### src/rtl/ram_burst_reader.sv
// Small first-word-fall-through FIFO used as the output buffer of the burst reader.
// Latency: a push is visible at the head on the cycle after the push edge.
// Backpressure: none internally; the caller must not push when full or pop when empty.
module ram_burst_fifo #(
    parameter int W      = 33,
    parameter int DEPTH  = 4,
    localparam int AW    = $clog2(DEPTH)
) (
    input  logic          clk,
    input  logic          rst_n,
    input  logic          push,
    input  logic [W-1:0]  push_dat,
    input  logic          pop,
    output logic [W-1:0]  head_dat,
    output logic [AW:0]   count
);

    logic [W-1:0]  mem [DEPTH];
    logic [AW-1:0] wr_ptr;
    logic [AW-1:0] rd_ptr;

    assign head_dat = mem[rd_ptr];

    always_ff @(posedge clk or negedge rst_n) begin
        if (!rst_n) begin
            for (int i = 0; i < DEPTH; i++) begin
                mem[i] <= '0;
            end
            wr_ptr <= '0;
            rd_ptr <= '0;
            count  <= '0;
        end else begin
            if (push) begin
                mem[wr_ptr] <= push_dat;
                wr_ptr      <= wr_ptr + 1'b1;
            end
            if (pop) begin
                rd_ptr <= rd_ptr + 1'b1;
            end
            case ({push, pop})
                2'b10:   count <= count + 1'b1;
                2'b01:   count <= count - 1'b1;
                default: count <= count;
            endcase
        end
    end

endmodule

// Streams a burst of words from a synchronous-read RAM port onto a valid/ready stream.
// Latency: first beat valid 2 edges after the start edge; one beat per cycle thereafter.
// Backpressure: m_ready low fills the 4-entry FIFO, after which address issue stalls.
module ram_burst_reader (
    input  logic        clk,
    input  logic        rst_n,
    input  logic        start,
    input  logic [13:0] base_addr,
    input  logic [14:0] length,
    output logic        busy,
    output logic        done,
    output logic [13:0] ram_addr,
    output logic        ram_we,
    output logic [31:0] ram_din,
    input  logic [31:0] ram_rdata,
    output logic [31:0] m_data,
    output logic        m_valid,
    input  logic        m_ready,
    output logic        m_last
);

    typedef enum logic [1:0] {
        IDLE  = 2'd0,
        READ  = 2'd1,
        DRAIN = 2'd2
    } state_t;

    state_t      state;
    logic [14:0] remaining;
    logic        rd_vld;
    logic        rd_last;
    logic        issue;
    logic        pop;
    logic [2:0]  fifo_cnt;
    logic [32:0] head_dat;

    assign ram_we  = 1'b0;
    assign ram_din = 32'd0;

    // A read is in flight for exactly one cycle, so FIFO space is reserved for it up front.
    assign issue = (state == READ) && (({1'b0, fifo_cnt} + {3'b000, rd_vld}) < 4'd4);

    assign m_valid = (fifo_cnt != 3'd0);
    assign m_data  = head_dat[31:0];
    assign m_last  = head_dat[32] & m_valid;
    assign pop     = m_valid & m_ready;

    ram_burst_fifo #(
        .W     (33),
        .DEPTH (4)
    ) u_fifo (
        .clk      (clk),
        .rst_n    (rst_n),
        .push     (rd_vld),
        .push_dat ({rd_last, ram_rdata}),
        .pop      (pop),
        .head_dat (head_dat),
        .count    (fifo_cnt)
    );

    always_ff @(posedge clk or negedge rst_n) begin
        if (!rst_n) begin
            state     <= IDLE;
            ram_addr  <= '0;
            remaining <= '0;
            rd_vld    <= 1'b0;
            rd_last   <= 1'b0;
            busy      <= 1'b0;
            done      <= 1'b0;
        end else begin
            done    <= 1'b0;
            rd_vld  <= issue;
            rd_last <= issue && (remaining == 15'd1);
            case (state)
                IDLE: begin
                    if (start) begin
                        if (length != 15'd0) begin
                            state     <= READ;
                            ram_addr  <= base_addr;
                            remaining <= length;
                            busy      <= 1'b1;
                        end else begin
                            done <= 1'b1;
                        end
                    end
                end
                READ: begin
                    if (issue) begin
                        ram_addr  <= ram_addr + 14'd1;
                        remaining <= remaining - 15'd1;
                        if (remaining == 15'd1) begin
                            state <= DRAIN;
                        end
                    end
                end
                DRAIN: begin
                    if (pop && m_last) begin
                        state <= IDLE;
                        busy  <= 1'b0;
                        done  <= 1'b1;
                    end
                end
                default: begin
                    state <= IDLE;
                    busy  <= 1'b0;
                end
            endcase
        end
    end

endmodule

### config.mk
export PLATFORM = ihp-sg13g2
export DESIGN_NAME = ram_burst_reader
export DESIGN_NICKNAME = d
export VERILOG_FILES = /design/src/rtl/ram_burst_reader.sv
export SDC_FILE = /design/constraint.sdc
export NUM_CORES = 1
export LEC_CHECK = 0
export BUFFER_PORTS_ARGS = -buffer_cell sg13g2_buf_1
export CAP_MARGIN = 25
export CORE_MARGIN = 22
export CORE_UTILIZATION = 40
export CTS_CLUSTER_DIAMETER = 40
export DETAILED_ROUTE_END_ITERATION = 6
export SETUP_SLACK_MARGIN = 0.02
export SYNTH_ARGS = -nofsm -noshare
export SYNTH_HDL_FRONTEND = slang
export SYNTH_SLANG_ARGS = --single-unit
export TNS_END_PERCENT = 10
### constraint.sdc
create_clock -name clk -period 1.3 [get_ports clk]
set_input_delay 0.13 -clock clk [delete_from_list [all_inputs] [get_ports clk]]
set_output_delay 0.13 -clock clk [all_outputs]
set_load 0.01 [all_outputs]
==> run_results.csv, run 1 <==
group,metric,value,unit
setup_path,slowest_delay,210,ps
die,die_y,238.5,um
timing,fin_setup_tns,0,ps
clocking,cts-root-buf,"buf_8",
clocking,clk-insertion-delay-late,380,ps
timing,finalCritPeriodShare,96.61,%
timing,skew,18.95,ps
pwr,combPwrFrac,30.7,%
setup_path,timing.rr.end,"ram_addr[0]",
logic_synthesis,synth.area.top_cells,"dfrbpq_1 (56%), mux2_1 (16%), mux4_1 (8.3%)",
setup_path,worstReg2RegStart,"rd_vld",
global_routing,antenna_found_initial,0,
pwr,peakVddDrop,16.53,mV
cells_and_area,area.growth.synth_to_final,26.60,%
pwr,intPower,19.01,mW
die,taps,0,
global_routing,globalRoute.totalOverflow,0,
detailed_routing,viasPerCell,6.093,
cells_and_area,nNetsFinal,1013,
timing,setup_ws,44.10,ps
die,dieWidth,238.5,um
logic_synthesis,yosysTopAreaCell,"dfrbpq_1",
cells_and_area,multi_input_area,5837,sq um
detailed_routing,dr.pass1.iters,4,
min_path,whs_endpoint,"remaining[0]",
logic_synthesis,ys_ff_latch,174,
setup_path,end_kind,"output pin",
global_routing,grt_use_metal4,0,%
detailed_routing,wl_metal3,14000,um
pwr,switchingPower,5.789,mW
pwr,pwr-share-clk,21.9,%
detailed_routing,drt_iter0_drc,237,
global_routing,top_usage_layer,"Metal2",
setup_path,arrival,1130,ps
die,rows,51,
logic_synthesis,synth_area_per_cell,22.83,sq um
placed_design,portBuffers,114,
die,start_util,40.39,%
cells_and_area,register_area,8533,sq um
pwr,powerDensity,1294,nW/um^2
clocking,cts.sinks,174,
clocking,clockBufferDepth,3,
detailed_routing,vias,5849,
global_routing,grt_first_pass_wirelength,45090,um
global_routing,use_metal2,15.63,%
logic_synthesis,synthDistinctLibCells,33,
cells_and_area,fin_util,51.14,%
min_path,min_path_cells,3,
logic_synthesis,ys_seq_area_share,56.31,%
flow_run,cap_violations,0,
clocking,clk_pin_slew,30,ps
die,dieArea,56900,sq um
setup_path,cpMostUsedCell,"buf_16",
setup_path,cp_max_fo,8,
setup_path,critPathSlowestCell,"dfrbpq_2",
timing,rsz0062_at_grt,"yes",
clocking,cts_buffers,49,
clocking,h-tree-depth,5,
placed_design,gp_congestion,0.5504,
detailed_routing,wl_metal2,14740,um
outcome,status,"complete, but fails checks",
setup_path,reg2reg_slack,110,ps
die,core_area,37480,sq um
pwr,seqPwrFrac,47.4,%
cells_and_area,layout-drive-gt1-share,12.81,%
setup_path,worstPathCellList,"buf_16 > buf_16 > buf_16 > mux4_1 > buf_1",
die,ioPinCount,148,
clocking,tritoncts,"done",
min_path,hp-start,"length[0]",
timing,setup_viol,0,
detailed_routing,antenna_left,0,
detailed_routing,avgRoutedWirePerCell,30.09,um
timing,slew_viol_final,0,
logic_synthesis,yosysTopAreaCellShare,56.31,%
setup_path,r2r_cells,9,
pwr,switching_share,23.34,%
timing,timing.fmax,796.2,MHz
timing,relSlewSlack,88.72,%
setup_path,worstSetupStartpointType,"flip-flop",
timing,finalHoldViolCount,0,
cells_and_area,num-fill-cells,2009,
detailed_routing,finalWirelength,28890,um
global_routing,metal3_usage,11.76,%
global_routing,grt_max_degree,17,
cells_and_area,antennaDiodeCount,0,
timing,worstMarginPinSlew,282.9,ps
logic_synthesis,synthCells,663,
detailed_routing,route.metal4.wl,146,um
timing,fin_crit,1256,ps
logic_synthesis,netlist_area,15140,sq um
detailed_routing,drc,0,
setup_path,required,1170,ps
outcome,failed_checks,"fanout limit",
pwr,p_leak,1301,nW
global_routing,track_usage,6.753,%
logic_synthesis,ys_warn_count,1,
global_routing,grt_pass1_vias,6612,
placed_design,pre_cts_ws,-52.87,ps
timing,drv_fanout,1,
placed_design,hpwl,21620,um
setup_path,criticalPathCategory,"reg -> out",
min_path,hp-class,"in -> reg",
## flip-flops by register name, indices dropped and copies added (netlist names)
| register | flops |
|---|---|
| done | 1 |
| u_fifo.wr_ptr | 2 |
| u_fifo.mem | 132 |
| rd_vld | 1 |
| rd_last | 1 |
| remaining | 15 |
| state | 2 |
| u_fifo.rd_ptr | 2 |
| u_fifo.count | 3 |
| ram_addr | 14 |
| busy | 1 |
## synth_stat cells, drive strengths merged
library cell	n
dfrbpq	174
and2	7
nor2	15
nor2b	3
nand4	6
nand3b	3
xor2	2
or3	3
nand3	18
a22oi	12
tielo	1
nor3	12
a21oi	28
or4	3
a221oi	2
mux2	134
a21o	14
xnor2	5
and3	2
nand2b	13
and4	1
nand2	21
mux4	33
o21ai	41
nor4	6
buf	82
inv	22
## kinds of logic after synthesis
| family | after synthesis | share of synthesized area (%) |
|---|---|---|
| flops | 174 | 56.31 |
| mux | 167 | 24.37 |
| simple gates | 113 | 7.084 |
| buf+inv | 104 | 5.154 |
| compound gates | 97 | 6.362 |
| xor+xnor | 7 | 0.6712 |
| other cells | 1 | 0.04795 |
## timing repair
item	in CTS	in global routing
setup endpoints to repair	31	51
setup buffers	2	4
pin swaps	0	1
hold buffers	39	0
hold endpoints to repair	119	0
gates resized for setup	19	21
## power groups by stage
stage,Sequential (mW),Clock [mW],Combinational (mW)
after floorplan,11.5,0,5.16
after global placement,11.8,0,7.11
after detailed placement,11.8,0,7.20
after CTS,11.8,5.49,7.57
after global routing,12.0,5.75,8.29
final,11.8,5.43,7.60
## final cells by class
| class | count | share of cell area [%] |
|---|---|---|
| Sequential cell | 174 | 44.53 |
| Multi-Input combinational cell | 384 | 30.46 |
| Timing Repair Buffer | 284 | 14.89 |
| Clock buffer | 49 | 7.849 |
| Tie cell | 33 | 1.250 |
| Inverter | 22 | 0.6249 |
| Clock inverter | 14 | 0.3977 |
## layout by cell type, fill, tap and decap left out, drive strengths merged, types with 5 or more instances in the layout
cell type	netlist	layout
nand4	6	6
nand3	18	18
buf	82	294
mux2	134	134
dfrbpq	174	174
o21ai	41	41
a22oi	12	12
nor3	12	12
mux4	33	33
a21o	14	14
nand2b	13	13
tielo	1	33
nand2	21	21
dlygate4sd3	0	39
nor4	6	6
and2	7	7
a21oi	28	28
nor2	15	15
inv	22	36
xnor2	5	5
## worst max-delay path by stage
stage / slack [ps] / start / to
CTS: 9 / u_fifo.rd_ptr[0] / m_data[19]
global route: -6 / u_fifo.rd_ptr[0] / m_data[19]
finish: 40 / u_fifo.rd_ptr[0] / m_data[19]
global placement: -10 / rd_vld / u_fifo.mem[126]
detailed placement: -50 / length[12] / ram_addr[8]
floorplan: 150 / ram_addr[0] / ram_addr[13]
## layer usage
layer | vias up | share of wire [%]
Metal3 | 31 | 48
Metal4 | 0 | 0.51
Metal2 | 2730 | 51
Metal1 | 3088 | -
Metal5 | - | 0
## worst max-delay path, delay by kind of cell (launching register included)
family                 cells  cell delay [ps]
DFF                        1              210
buffers and inverters      4              340
muxes                      1              210
## metrics by stage
stage	hold WS, ps	total power, mW	instances	area, sq um
2_1_floorplan	227.0	16.70	695	15370
3_3_place_gp	295.2	18.91	851	16650
3_5_place_dp	296.3	19.02	852	16660
4_1_cts	1.570	24.84	956	19050
5_1_grt	11.72	26.04	960	19160
6_report	8.575	24.80	960	19160
(Power assumes the default switching activity.)
==> run 2: changes to the inputs <==
ABC_AREA = 1   (was default)
CORE_ASPECT_RATIO = 0.8   (was default)
==> run 2 against run 1 <==
Against the previous run: die area rose by 0.67%; the run ends with fanout limit, setup timing unresolved; clock skew fell by 14 ps; cell area up 1.6%; synthesized cell count is 49% higher; maximum frequency fell by 7.9%; core utilization is 1.4 points higher.
==> run_results.csv, run 2 <==
group,metric,value,unit
logic_synthesis,ys_top_cells_by_count,"nand2_1 (250), dfrbpq_1 (174), o21ai_1 (160)",
min_path,hp-class,"in -> reg",
die,start_util,41.08,%
pwr,combPwrFrac,30.0,%
placed_design,placed_area,16800,sq um
cells_and_area,layout-drive-gt1-share,12.71,%
setup_path,slowest_delay,240,ps
placed_design,gp_congestion,0.5376,
cells_and_area,num-fill-cells,2081,
logic_synthesis,ys_seq_area_share,55.99,%
outcome,failed_checks,"fanout limit, setup timing",
detailed_routing,viasPerCell,5.756,
logic_synthesis,synthCells,988,
clocking,cts_buffers,49,
clocking,clockBufferDepth,3,
setup_path,cp_max_fo,8,
timing,setup_viol,17,
clocking,clk_pin_slew,30,ps
cells_and_area,largest_reg_flops,132,
setup_path,arrival,1230,ps
logic_synthesis,synthDistinctLibCells,30,
detailed_routing,avgRoutedWirePerCell,24.68,um
setup_path,worstPathCellList,"buf_4 > buf_1 > a21oi_1 > a22oi_1 > buf_2",
clocking,cts.sinks,174,
placed_design,portBuffers,114,
detailed_routing,drt_iter0_drc,337,
detailed_routing,antenna_left,0,
setup_path,required,1170,ps
pwr,pwr-share-clk,22.0,%
timing,drv_fanout,1,
global_routing,track_usage,7.407,%
timing,finalHoldViolCount,0,
die,rows,45,
clocking,tritoncts,"done",
setup_path,worstSetupStartpointType,"flip-flop",
timing,rsz0062_at_grt,"yes",
pwr,powerDensity,1263,nW/um^2
logic_synthesis,yosysTopAreaCellShare,55.99,%
logic_synthesis,yosysTopAreaCell,"dfrbpq_1",
pwr,peakVddDrop,21.40,mV
timing,slew_viol_final,0,
timing,holdWs,24.18,ps
outcome,status,"complete, but fails checks",
global_routing,grt_pass1_vias,7928,
detailed_routing,dr.pass1.iters,5,
logic_synthesis,synth.area.top_cells,"dfrbpq_1 (56%), nand2_1 (12%), o21ai_1 (9.5%)",
setup_path,end_kind,"output pin",
global_routing,antenna_found_initial,0,
cells_and_area,layout_common_cells,"nand2_1 (248), buf_1 (208), dfrbpq_1 (170)",
die,ioPinCount,148,
detailed_routing,finalWirelength,32440,um
global_routing,globalRoute.totalOverflow,0,
timing,timing.fmax,733.1,MHz
pwr,seqPwrFrac,48.0,%
cells_and_area,antennaDiodeCount,0,
pwr,switching_share,28.35,%
clocking,cts-root-buf,"buf_8",
global_routing,grt_max_degree,17,
logic_synthesis,synth_area_per_cell,15.41,sq um
timing,fin_crit,1364,ps
timing,worstMarginPinSlew,232.2,ps
setup_path,path_delay_family,"buffers and inverters",
die,die_y,218.5,um
die,taps,0,
global_routing,grt_first_pass_wirelength,50640,um
logic_synthesis,synth.most_common_cell,"nand2_1",
cells_and_area,area.growth.synth_to_final,27.87,%
timing,relSlewSlack,90.74,%
timing,setup_ws,-64.03,ps
cells_and_area,largest_register,"u_fifo.mem",
pwr,intPower,17.61,mW
setup_path,cp_num_buf_inv,3,
clocking,clk-insertion-delay-late,370,ps
cells_and_area,nNetsFinal,1367,
pwr,p_leak,1232,nW
logic_synthesis,netlist_area,15230,sq um
timing,finalCritPeriodShare,104.9,%
setup_path,criticalPathCategory,"reg -> out",
detailed_routing,vias,7563,
pwr,switchingPower,6.971,mW
die,core_area,37070,sq um
cells_and_area,top_regs,"u_fifo.mem: 132 flops, remaining: 15 flops, ram_addr: 14 flops",
timing,skew,5.241,ps
clocking,h-tree-depth,5,
logic_synthesis,ys_ff_latch,174,
die,dieWidth,262.1,um
logic_synthesis,ys_warn_count,1,
cells_and_area,final_common_cell,"nand2_1",
detailed_routing,drc,0,
die,dieArea,57280,sq um
cells_and_area,final_area,19470,sq um
flow_run,cap_violations,0,
placed_design,hpwl,24560,um
setup_path,critPathSlowestCell,"dfrbpq_2",
logic_synthesis,ys.flop_type,"dfrbpq_1",
==> run 2: cell types whose count changed in the layout (fill, tap and decap cells not counted), moves of 7 or more <==
| cell | before | now |
|---|---|---|
| a21o_1 | 14 | 4 |
| a21oi_1 | 28 | 85 |
| a22oi_1 | 12 | 42 |
| buf_1 | 183 | 208 |
| buf_2 | 42 | 59 |
| inv_1 | 36 | 80 |
| mux2_1 | 134 | 0 |
| mux4_1 | 33 | 0 |
| nand2_1 | 20 | 248 |
| nand2_2 | 1 | 9 |
| nor2_1 | 15 | 24 |
| nor2_2 | 0 | 7 |
| o21ai_1 | 41 | 160 |
==> run 2: power groups by stage <==
stage	registers, mW	clock network [mW]	logic, mW
finish	11.8	5.40	7.39
global route	12.0	5.68	8.32
CTS	11.8	5.45	7.12
detailed placement	11.8	0	6.61
global placement	11.8	0	6.49
floorplan	11.6	0	4.26
==> run 2: worst register-to-register path, delay by kind of cell (launching register included) <==
family | cells | stage delay [ps]
buffers and inverters | 5 | 510
AO/OA/AOI/OAI | 2 | 250
flip-flops | 1 | 200
AND/OR/NAND/NOR | 2 | 160
==> run 2: kinds of logic (layout without fill, tap and decap cells) <==
kind of cell              after synthesis  in the layout  share of synthesized area [%]
buffers and inverters                 167            461                          7.508
xor gates and xnor gates                5              5                         0.4767
other                                   1             33                        0.04767
AOI/OAI and AO/OA                     295            295                          18.16
DFF                                   174            174                          55.99
and+or+nand+nor                       346            346                          17.82
==> run 2: what timing repair did <==
action,in CTS,in global routing
endpoints found under the setup margin,43,69
setup buffers,9,12
gates resized for setup,63,35
hold buffers,38,0
endpoints found under the hold margin,101,0
pin swaps,5,19
==> run 2: layout make-up <==
class	instances	area, sq um	area share (%)
inverter	72	417.3	2.143
clock inverter	14	76.20	0.3914
clock buffer	49	1504	7.725
multi-input combinational	646	5614	28.83
tie	33	239.5	1.230
timing repair buffer	326	3088	15.86
sequential	174	8531	43.82
==> run 2: worst paths after layout <==
check	cells past startpoint	slack [ps]	from	to
worst max-delay path	5	-60	u_fifo.rd_ptr[0]	m_data[23]
worst min-delay path	3	20	ram_rdata[23]	u_fifo.mem[122]
worst max register to register	9	30	state[0]	remaining[6]
worst min register to register	2	290	u_fifo.mem[30]	u_fifo.mem[30]
max in group asynchronous	4	820	rst_n	u_fifo.mem[101]
min in group asynchronous	3	150	rst_n	u_fifo.mem[65]
==> run 2: metrics by stage <==
stage	power [mW]	std cells	setup WS [ps]	TNS, ps	util, %
after global placement	18.26	1195	28.54	0	45.33
final	24.59	1314	-64.03	-346.5	52.53
after global routing	25.99	1314	-136.4	-3426	52.53
after floorplan	15.82	1020	61.56	0	-
after detailed placement	18.42	1195	-11.22	-11.22	45.33
after CTS	24.35	1305	-75.58	-871.0	51.93
==> run 2: metal layers <==
metal / wire length (um) / vias to the layer above / global-route usage (%)
Metal4: 704 / 0 / 0.1445
Metal1: - / 3998 / -
Metal2: 16670 / 3423 / 17.11
Metal5: 0 / - / 0
Metal3: 15060 / 142 / 12.80
==> run 3: changes to the inputs <==
clock period = 1.7 ns   (was 1.3 ns; I/O delays follow)
==> run 3 against run 2 <==
Against the previous run: the flow finishes with violations (fanout limit); cell area is 6.3% lower; non-clock buffer count shrank 78; global-route usage is 0.17 points lower; first-iteration DRC count is 4.7% lower; power down 27%.
==> run_results.csv, run 3 (synthesis gave the netlist of run 2 again) <==
group,metric,value,unit
timing,finalHoldViolCount,0,
detailed_routing,avgRoutedWirePerCell,25.39,um
global_routing,globalRoute.totalOverflow,0,
global_routing,grt_pass1_vias,7611,
cells_and_area,final_area,18240,sq um
cells_and_area,register_area,8526,sq um
cells_and_area,final_common_cell,"nand2_1",
flow_run,cap_violations,0,
placed_design,gp_congestion,0.5362,
detailed_routing,viasPerCell,5.724,
timing,setup_viol,0,
detailed_routing,antenna_left,0,
global_routing,grt_max_degree,17,
setup_path,slowest_delay,230,ps
cells_and_area,antennaDiodeCount,0,
pwr,pwr-share-clk,23.1,%
timing,fin_crit,1543,ps
detailed_routing,drt_iter0_drc,321,
timing,relSlewSlack,86.42,%
pwr,power,18.02,mW
setup_path,worstPathCellList,"inv_2 > buf_2 > buf_1 > buf_4 > nand2_1 > a22oi_1 > buf_1",
cells_and_area,largest_reg_flops,132,
cells_and_area,layout_common_cells,"nand2_1 (250), buf_1 (223), dfrbpq_1 (173)",
timing,slew_viol_final,0,
clocking,clockBufferDepth,3,
pwr,seqPwrFrac,50.0,%
timing,rsz0062_at_grt,"yes",
timing,drv_fanout,1,
clocking,cts.sinks,174,
placed_design,placedCellCount,1163,
die,start_util,41.08,%
setup_path,critPathSlowestCell,"dfrbpq_2",
detailed_routing,drc,0,
clocking,cts_buffers,49,
detailed_routing,vias,7075,
die,ioPinCount,148,
pwr,switching_share,28.51,%
cells_and_area,finalNonFillerCells,1236,
pwr,p_leak,1276,nW
timing,fin_setup_tns,0,ps
timing,timing.fmax,648.1,MHz
global_routing,antenna_found_initial,0,
setup_path,required,1530,ps
pwr,peakVddDrop,21.97,mV
timing,holdWs,32.64,ps
clocking,clk_pin_slew,30,ps
setup_path,arrival,1370,ps
cells_and_area,nNetsFinal,1289,
detailed_routing,finalWirelength,31380,um
setup_path,worstSetupStartpointType,"flip-flop",
cells_and_area,layout-drive-gt1-share,6.796,%
cells_and_area,multi_input_area,5552,sq um
die,dieArea,57280,sq um
placed_design,hpwl,24250,um
placed_design,placed_area,16470,sq um
global_routing,grt_first_pass_wirelength,49150,um
setup_path,criticalPathCategory,"reg -> out",
clocking,tritoncts,"done",
die,core_area,37070,sq um
clocking,cts-root-buf,"buf_8",
die,taps,0,
timing,worstMarginPinSlew,340.6,ps
timing,skew,5.482,ps
die,rows,45,
cells_and_area,top_regs,"u_fifo.mem: 132 flops, remaining: 15 flops, ram_addr: 14 flops",
pwr,intPower,12.88,mW
pwr,combPwrFrac,26.9,%
setup_path,cpMostUsedCell,"buf_1",
setup_path,end_kind,"output pin",
placed_design,portBuffers,114,
detailed_routing,dr.pass1.iters,4,
pwr,switchingPower,5.136,mW
timing,finalCritPeriodShare,90.76,%
global_routing,track_usage,7.241,%
cells_and_area,largest_register,"u_fifo.mem",
die,dieWidth,262.1,um
outcome,status,"complete, but fails checks",
die,die_y,218.5,um
clocking,clk-insertion-delay-late,370,ps
setup_path,cp_max_fo,8,
cells_and_area,area.growth.synth_to_final,19.78,%
cells_and_area,num-fill-cells,2199,
min_path,hp-class,"in -> reg",
outcome,failed_checks,"fanout limit",
clocking,h-tree-depth,5,
pwr,powerDensity,987.9,nW/um^2
==> run 3: final timing paths <==
path                            slack (ps)         endpoint  depth (start not counted)             start
worst min register to register         290   u_fifo.mem[44]                          2    u_fifo.mem[44]
worst max-delay path                   160       m_data[28]                          7  u_fifo.rd_ptr[0]
max in group asynchronous              990   u_fifo.mem[21]                          3             rst_n
min in group asynchronous              260   u_fifo.mem[50]                          2             rst_n
worst max register to register         200     ram_addr[12]                         11          state[0]
worst min-delay path                    30  u_fifo.mem[102]                          3      ram_rdata[3]
==> run 3: critical path: cells and delay by family, from the launching register on <==
kind / cells / cell delay (ps)
flops: 1 / 230
simple gates: 1 / 50
compound gates: 1 / 100
buf+inv: 5 / 620
==> run 3: area by class of cell <==
cell class              instances  share of cell area, %
flip-flops and latches        174                  46.75
clock inverters                14                 0.4178
clock buffers                  49                  8.247
inverters                      72                  2.228
multi-input cells             646                  30.44
repair buffers                248                  10.60
tie cells                      33                  1.313
==> run 3: what timing repair did <==
item / CTS / global route
gates resized for setup: 5 / 7
gates cloned: 0 / 0
hold endpoints to repair: 11 / 0
setup endpoints to repair: 12 / 22
setup buffers: 0 / 0
hold buffers: 10 / 0
==> run 3: through the flow <==
step	util [%]	setup slack (ps)
final	49.20	157.1
after floorplan	-	461.6
after global placement	44.42	244.5
after CTS	49.15	23.12
after global routing	49.20	19.32
after detailed placement	44.42	186.0
==> run 3: power by group through the flow <==
stage	clock (mW)	combinational, mW	sequential (mW)
after global routing	4.40	5.54	9.17
after floorplan	0	3.26	8.84
after CTS	4.20	4.89	9.01
after global placement	0	4.75	9.02
final	4.16	4.85	9.01
after detailed placement	0	4.84	9.04
==> run 3: routing by layer <==
metal	wire length, um	vias up	share of wire (%)	GRT usage [%]
Metal1	-	3851	-	-
Metal2	16110	3147	51	16.57
Metal3	14870	75	47	12.75
Metal4	395	2	1.3	0
Metal5	1	-	0.0032	0
